File: src/rtl/cd_sdpram_arb.sv
// rtl/cd_sdpram_arb.sv - two-read/two-write client arbiter in front of a simple dual-port (or single-port) RAM
module cd_sdpram_arb #(
    parameter int A_WIDTH    = 8,
    parameter int D_WIDTH    = 8,
    parameter int SPRAM_ONLY = 0
) (
    input  logic               clk,
    input  logic               reset,

    input  logic               r0_req,
    input  logic [A_WIDTH-1:0] r0_addr,
    output logic               r0_gnt,
    output logic               r0_vld,

    input  logic               r1_req,
    input  logic [A_WIDTH-1:0] r1_addr,
    output logic               r1_gnt,
    output logic               r1_vld,

    output logic [D_WIDTH-1:0] rd_data,

    input  logic               w0_req,
    input  logic [A_WIDTH-1:0] w0_addr,
    input  logic [D_WIDTH-1:0] w0_data,
    output logic               w0_gnt,

    input  logic               w1_req,
    input  logic [A_WIDTH-1:0] w1_addr,
    input  logic [D_WIDTH-1:0] w1_data,
    output logic               w1_gnt,

    output logic               ram_cen,
    output logic               ram_wen,
    output logic [A_WIDTH-1:0] ram_ra,
    output logic [A_WIDTH-1:0] ram_wa,
    output logic [D_WIDTH-1:0] ram_wd,
    input  logic [D_WIDTH-1:0] ram_rd
);

    localparam logic SP = (SPRAM_ONLY != 0);

    // Round-robin state: rprio/wprio name the read/write client that wins a tie,
    // rwprio picks read (1) or write (0) when a single-port RAM is contested.
    logic rprio;
    logic wprio;
    logic rwprio;
    logic r0_vld_q;
    logic r1_vld_q;

    logic rd_pend;
    logic wr_pend;
    logic r_sel;
    logic w_sel;
    logic contested;
    logic rd_ok;
    logic wr_ok;

    // Arbitration: pick a read client and a write client, then resolve read vs write on a single port
    always_comb begin
        rd_pend   = r0_req | r1_req;
        wr_pend   = w0_req | w1_req;
        r_sel     = (r0_req & r1_req) ? rprio : r1_req;
        w_sel     = (w0_req & w1_req) ? wprio : w1_req;
        contested = SP & rd_pend & wr_pend;
        rd_ok     = rd_pend & ~reset & (~contested | rwprio);
        wr_ok     = wr_pend & ~reset & (~contested | ~rwprio);

        r0_gnt  = rd_ok & ~r_sel;
        r1_gnt  = rd_ok & r_sel;
        w0_gnt  = wr_ok & ~w_sel;
        w1_gnt  = wr_ok & w_sel;

        ram_cen = ~(rd_ok | wr_ok);
        ram_wen = ~wr_ok;
        // Idle cycles present client 0's fields; the RAM ignores them while disabled.
        ram_ra  = (rd_ok & r_sel) ? r1_addr : r0_addr;
        ram_wa  = (wr_ok & w_sel) ? w1_addr : w0_addr;
        ram_wd  = (wr_ok & w_sel) ? w1_data : w0_data;
    end

    // Priority rotation and read-valid pipeline; a read granted just before reset never reports valid
    always_ff @(posedge clk) begin
        if (reset) begin
            rprio    <= 1'b0;
            wprio    <= 1'b0;
            rwprio   <= 1'b0;
            r0_vld_q <= 1'b0;
            r1_vld_q <= 1'b0;
        end else begin
            if (rd_ok) begin
                rprio <= ~r_sel;
            end
            if (wr_ok) begin
                wprio <= ~w_sel;
            end
            if (contested) begin
                rwprio <= ~rwprio;
            end
            r0_vld_q <= r0_gnt;
            r1_vld_q <= r1_gnt;
        end
    end

    // Valid is masked by reset so every output sits at its reset value while reset is high.
    assign r0_vld  = r0_vld_q & ~reset;
    assign r1_vld  = r1_vld_q & ~reset;
    assign rd_data = ram_rd;

endmodule

File: config.mk
export PLATFORM = ihp-sg13g2
export DESIGN_NAME = cd_sdpram_arb
export DESIGN_NICKNAME = d
export VERILOG_FILES = /design/src/rtl/cd_sdpram_arb.sv
export SDC_FILE = /design/constraint.sdc
export NUM_CORES = 1
export LEC_CHECK = 0
export BUFFER_PORTS_ARGS = -buffer_cell sg13g2_buf_2
export CORE_AREA = 18 18 81 84
export DETAILED_ROUTE_END_ITERATION = 10
export DIE_AREA = 0 0 99 102
export GPL_TIMING_DRIVEN = 0
export PLACE_DENSITY = 0.68
export SLEW_MARGIN = 20
export SYNTH_ARGS = -nofsm -noshare
export SYNTH_HDL_FRONTEND = slang
export SYNTH_SLANG_ARGS = --single-unit
File: constraint.sdc
create_clock -name clk -period 0.9 [get_ports clk]
set_input_delay 0.045 -clock clk [delete_from_list [all_inputs] [get_ports clk]]
set_output_delay 0.045 -clock clk [all_outputs]
set_load 0.01 [all_outputs]
### Word-level counts from Yosys, hierarchy flattened

Cells that the tools add are included.

| storage, ports and cells | value |
|---|---|
| register bits | 4 |
| logic and storage cells | 27 |

| cells by class | value |
|---|---|
| muxes and demuxes | 5 |
| bitwise gates (word level) | 18 |

Operator list:

| operator | number |
|---|---|
| $mux 8 | 3 |
| $and 1x1->1 | 10 |
| $not 1->1 | 5 |
| $or 1x1->1 | 3 |
| $mux 1 | 2 |

### Longest topological paths before layout

Gate-level depths: netlist of the first run.

| depth | value |
|---|---|
| depth in word-level cells | 4 |
| mapped depth | 5 |
| mapped depth without buffers | 3 |

### Worst setup path after synthesis of the first run

OpenSTA, ideal clock, no wires.

| path | value |
|---|---|
| kind | register -> output |
| start | register wprio |
| end | output ram_wa[5] |
| arrival | 0.710 ns |
| path slack | 0.145 ns |
| cell stages (with the launch flop) | 6 |
| path buffers | 2 |
| cell sequence | dfrbpq_1 nand2b_1 and3_1 buf_8 buf_16 mux2_1 |

| on the way | value |
|---|---|
| cells in the longest elaborated chain, start to end | 3 |

Ends and longest elaborated chain:

| what | line | text |
|---|---|---|
| start, declared | 45 | `logic wprio;` |
| start signal, assigned | 94 | `wprio <= ~w_sel;` |
| $mux 1 | 63 | `w_sel = (w0_req & w1_req) ? wprio : w1_req;` |
| $and 1x1->1 | -- |  |
| named net w1_gnt | 30 | `output logic w1_gnt,` |
| $mux 8 | 77 | `ram_wa = (wr_ok & w_sel) ? w1_addr : w0_addr;` |
| end, declared | 35 | `output logic [A_WIDTH-1:0] ram_wa,` |

The timed path passes the listed nets, and every way through them passes these cells.

### Final worst setup path of the first run

| path | value |
|---|---|
| start | register wprio |
| end | output ram_wa[5] |

| on the way | value |
|---|---|
| cells in the longest elaborated chain, start to end | 3 |

Ends and longest elaborated chain:

| what | line |
|---|---|
| $mux 1 | 63 |
| $and 1x1->1 | 77 |
| $mux 8 | 77 |

Every way passes these cells.

==> results of run 1 <==
## power by group
group,internal (uW),switching (uW)
clock,65.1,50.3
sequential,254,2.25
combinational,221,131
total,540,184
## state kept, by name, indices dropped and copies added, names as in the netlist
register and cells:
wprio 1, r0_vld_q 1, r1_vld_q 1, rprio 1
## stage by stage
stage | setup WS, ns | instance area, sq um
floorplan | 0.145 | 1000
global placement | 0.0423 | 1850
detailed placement | -0.210 | 1860
CTS | -0.127 | 1970
global route | -0.169 | 1990
finish | -0.117 | 1990
## synthesized netlist by cell type
library cell,count,area (sq um)
tiehi,1,7.26
buf_4,1,14.5
mux2_1,17,308
or2_1,1,9.07
and2_1,3,27.2
dfrbpq_1,4,196
nand2b_1,2,18.1
nor4_1,1,10.9
buf_16,1,45.4
inv_4,1,10.9
nor2b_1,2,18.1
o21ai_1,3,27.2
buf_8,1,23.6
a21oi_1,2,18.1
inv_1,2,10.9
buf_1,8,58.1
mux2_2,7,140
and3_1,3,38.1
## worst reg2reg max path, stage delays in order, from the launching register on
cell and delay, ns:
dfrbpq_2 0.18, buf_1 0.06, buf_1 0.07, a21oi_1 0.09, o21ai_1 0.06, inv_1 0.03
## cells by family (layout without fill, tap and decap cells)
logic type,Yosys count,after routing,synth area share [%]
compound gates,5,5,4.62
simple gates,12,12,12.4
buf+inv,14,119,16.6
flops,4,4,20.0
other cells,1,4,0.739
mux,24,24,45.7
## worst min-delay path by stage
stage          cells past startpoint      start    endpoint
2_1_floorplan                      1      reset      r0_vld
6_report                           2     r0_req    r0_vld_q
3_3_place_gp                       2  ram_rd[6]  rd_data[6]
5_1_grt                            2     r0_req    r0_vld_q
4_1_cts                            2     r0_req    r0_vld_q
3_5_place_dp                       2  ram_rd[4]  rd_data[4]
## repair_timing
item | CTS | global route
setup endpoints to repair | 25 | 24
pin swaps | 2 | 0
setup buffers | 5 | 3
gates resized for setup | 9 | 0
cloned | 0 | 0
## cell type report
cell class,count,area share (%)
Multi-Input combinational cell,41,30.9
Inverter,3,1.09
Sequential cell,4,9.94
Buffer,10,6.38
Clock buffer,3,1.37
Tie cell,4,1.46
Timing Repair Buffer,103,48.9
## metal layers
layer   global-route usage, %  vias to the layer above  share of wire (%)
Metal1                      -                      417                  -
Metal2                   16.1                      318                 62
Metal3                   7.69                        4                 37
Metal4                  0.329                        0                1.2
Metal5                      0                        -                  0
==> results.json, run 1 <==
{
  "holdWs_ns": 0.0850,
  "slew_headroom_pct": 95.2,
  "area_growth_pct": 103,
  "wl_metal2_um": 2810,
  "vias": 739,
  "min_path_type": "primary input to register",
  "numPortBuffers": 93,
  "skew_ns": 0.0000306,
  "clockBufferDepth": 2,
  "grt_start_max_net_pins": 9,
  "routed_wirelength_um": 4560,
  "core_sq_um": 4010,
  "die_area_sq_um": 10100,
  "antenna_found_initial": 0,
  "final_common_cell": "buf_2",
  "status": "finished, violations left",
  "fp.dieW_um": 99,
  "ir_drop_mv": 2.41,
  "rsz0062_at_grt": "true",
  "io_pins": 102,
  "postCtsHoldBufs": 0,
  "regArea_sq_um": 198,
  "yosys_warnings": 1,
  "fin_tns_setup_ns": -1.89,
  "start_util_pct": 24.5,
  "path_clk_slew_ns": 0.03,
  "cts_made_buffers": 3,
  "fin_cells": 168,
  "wl_per_cell_um": 27.2,
  "gp_congestion": 0.582,
  "r2r_cells": 5,
  "critPathTopFamily": "buffers and inverters",
  "fp.dieH_um": 102,
  "drc_errors": 0,
  "crit_path_end_kind": "output port",
  "path_buf_inv": 4,
  "reg2reg_to": "wprio",
  "grt-ovfl-total": 0,
  "dr_wl_metal4_um": 55,
  "fp-row-count": 17,
  "synth_cell_types": 18,
  "start_kind": "register",
  "diodes": 0,
  "seq_area_frac_synth_pct": 20.0,
  "h-tree-depth": 1,
  "final_nets": 232,
  "drtIter0Drc": 17,
  "cts_tree": "built",
  "slew_violations": 0,
  "maxCapViolations": 0,
  "synth.avg_cell_area_sq_um": 16.4,
  "ys_ff_latch": 4,
  "worstPathRequired_ns": 0.85,
  "tapCellCount": 0,
  "p_per_area_nw_per_um2": 364,
  "netlist_instances": 60,
  "worstMarginPinSlew_ns": 0.120,
  "root_buffer": "buf_2",
  "power_uw": 724,
  "hold_viol_final": 0,
  "wl_metal3_um": 1700,
  "leakagePower_uw": 0.141,
  "crit_path_cell_trace": "nand2b_1 > and3_1 > buf_8 > buf_16 > buf_16 > mux2_1 > buf_2",
  "violations": "negative setup slack",
  "max_freq_mhz": 983,
  "critical_path.most_common_cell": "buf_16",
  "cp-startpoint": "wprio",
  "crit_end": "ram_wa[5]",
  "fin_crit_sh_pct": 113,
  "ff2ff_setup_slack_ns": 0.29,
  "syn-cell-area_sq_um": 982,
  "crit_cells": 7,
  "crit_slowest_cell": "dfrbpq_2",
  "cp_max_fo": 8,
  "clock_sinks": 4,
  "via_per_inst": 4.40,
  "grt_pass1_wl_um": 6180,
  "setup_viol": 24,
  "drive_above_1_share_pct": 66.1,
  "fillers": 260,
  "grt_pass1_vias": 770,
  "detail_route.first_pass.iterations": 3,
  "multi_input_area_sq_um": 615,
  "dp_cells": 158,
  "ant_nets": 0,
  "final.setup.worst_slack_ns": -0.117,
  "fin_util_pct": 49.6,
  "grt.total_usage_pct": 5.80,
  "mostFrequentLayoutCells": "buf_2, mux2_1, buf_1, mux2_2, tiehi",
  "drv_fanout": 0,
  "rr_startpoint": "wprio",
  "layout_min_cycle_time_ns": 1.02,
  "clkLatencyLatePin_ns": 0.14,
  "slowest_delay_ns": 0.19,
  "worstSetupPathType": "register to output port",
  "cp_data_arrival_time_ns": 0.97
}
No activity file was read; power rests on OpenSTA's default activity.
==> run 2: changes to the inputs <==
--- a/config.mk
+++ b/config.mk
@@ -5,6 +5,7 @@
 export SDC_FILE = /design/constraint.sdc
 export NUM_CORES = 1
 export LEC_CHECK = 0
+export ABC_CLOCK_PERIOD_IN_PS = 900
 export BUFFER_PORTS_ARGS = -buffer_cell sg13g2_buf_2
 export CORE_AREA = 18 18 81 84
 export DETAILED_ROUTE_END_ITERATION = 10
==> constraint.sdc (replaced) <==
create_clock -name clk -period 0.9 [get_ports clk]
set_input_delay 0.225 -clock clk [delete_from_list [all_inputs] [get_ports clk]]
set_output_delay 0.225 -clock clk [all_outputs]
set_load 0.01 [all_outputs]
==> results.json, run 2 (synthesized netlist as in run 1, its figures left out) <==
{
  "tapCellCount": 0,
  "crit_slowest_cell": "mux2_2",
  "h-tree-depth": 1,
  "start_kind": "primary input",
  "r2r_cells": 4,
  "hpwl_um": 4050,
  "slew_headroom_pct": 95.0,
  "grt_pass1_vias": 793,
  "setup_viol": 27,
  "worstMarginPinSlew_ns": 0.126,
  "worstSetupPathType": "primary input to output port",
  "status": "finished, violations left",
  "cp-startpoint": "reset",
  "worstPathRequired_ns": 0.67,
  "start_util_pct": 24.5,
  "max_freq_mhz": 823,
  "fp-row-count": 17,
  "hold_viol_final": 0,
  "rsz0062_at_grt": "true",
  "layout_min_cycle_time_ns": 1.21,
  "combPwrFrac_pct": 50.2,
  "numPortBuffers": 93,
  "detail_route.first_pass.iterations": 2,
  "core_sq_um": 4010,
  "seqPwrFrac_pct": 34.8,
  "mostFrequentLayoutCells": "buf_2, mux2_1, buf_1, mux2_2, buf_8",
  "clkLatencyLatePin_ns": 0.14,
  "postCtsHoldBufs": 0,
  "switching_share_pct": 24.9,
  "fin_cells": 168,
  "ir_drop_mv": 2.65,
  "fin_crit_sh_pct": 135,
  "hold_start": "r0_req",
  "area_growth_pct": 110,
  "final.setup.worst_slack_ns": -0.315,
  "diodes": 0,
  "drive_above_1_share_pct": 69.0,
  "dp_cells": 158,
  "internal_power_uw": 556,
  "vias": 737,
  "p_per_area_nw_per_um2": 359,
  "wl_per_cell_um": 26.8,
  "violations": "negative setup slack",
  "maxCapViolations": 0,
  "min_path_type": "primary input to register",
  "root_buffer": "buf_2",
  "grt-ovfl-total": 0,
  "crit_path_cell_trace": "buf_2 > inv_8 > and3_1 > buf_8 > buf_4 > mux2_2 > buf_2",
  "grt.total_usage_pct": 5.55,
  "drtIter0Drc": 28,
  "critical_path.most_common_cell": "buf_2",
  "fp.dieW_um": 99,
  "rr_startpoint": "rprio",
  "cts_tree": "built",
  "die_area_sq_um": 10100,
  "fin_util_pct": 51.4,
  "grt_pass1_wl_um": 5920,
  "via_per_inst": 4.39,
  "p_switching_uw": 185,
  "clkPwrFrac_pct": 14.9,
  "holdWs_ns": 0.263,
  "skew_ns": 0.000472,
  "fillers": 241,
  "cp_max_fo": 7,
  "final_common_cell": "buf_2",
  "clockBufferDepth": 2,
  "crit_path_end_kind": "output port",
  "fp.dieH_um": 102,
  "leakagePower_uw": 0.140,
  "slowest_delay_ns": 0.19,
  "antenna_found_initial": 0,
  "gp_congestion": 0.548,
  "power_uw": 741,
  "final_nets": 232,
  "grt_start_max_net_pins": 9,
  "io_pins": 102,
  "ant_nets": 0,
  "drc_errors": 0,
  "slew_violations": 0,
  "drv_fanout": 0,
  "clock_sinks": 4,
  "cts_made_buffers": 3,
  "holdPathStages": 2,
  "routed_wirelength_um": 4500,
  "cp_data_arrival_time_ns": 0.99,
  "path_clk_slew_ns": 0.03
}
==> run 2: timing repair <==
action,in CTS,in global routing
endpoints found under the setup margin,26,28
resized for setup,13,5
pin swaps,1,3
setup buffers,5,3
==> run 2: power groups by stage <==
| stage | sequential, uW | combinational, uW | clock, uW |
|---|---|---|---|
| after floorplan | 258 | 153 | 0 |
| after global placement | 258 | 328 | 0 |
| after detailed placement | 258 | 335 | 0 |
| after CTS | 258 | 357 | 114 |
| after global routing | 259 | 397 | 124 |
| final | 258 | 372 | 111 |
==> run 2: per-layer routing <==
metal   GRT usage (%)  wire, um
Metal2           12.7      2260
Metal3           9.74      2230
Metal4              0        15
Metal5              0         0
==> run 2: final timing paths <==
check              endpoint  slack, ns
setup / recovery  ram_wd[7]      -0.31
hold / removal     r0_vld_q       0.26
setup reg to reg   r1_vld_q       0.27
hold reg to reg       rprio       0.41
==> run 2: through the flow <==
step | cell area [sq um] | setup WS (ns) | TNS [ns]
floorplan | 1020 | -0.0327 | -0.294
global placement | 1860 | -0.268 | -5.16
detailed placement | 1880 | -0.512 | -9.04
CTS | 2000 | -0.320 | -6.77
global route | 2060 | -0.366 | -8.41
finish | 2060 | -0.315 | -6.98
==> run 2: worst max-delay path: cells and delay by family <==
kind,cells,cell delay (ns)
buffers and inverters,5,0.45
multiplexers,1,0.19
AND/OR/NAND/NOR,1,0.14
==> run 2: cell type report <==
class                      count  area (sq um)  share of cell area [%]
inverter                       3          29.0                    1.41
tie                            4          29.0                    1.41
sequential                     4           200                    9.67
clock buffer                   3          27.2                    1.32
timing repair buffer         103          1030                    49.7
multi-input combinational     41           626                    30.3
buffer                        10           127                    6.16
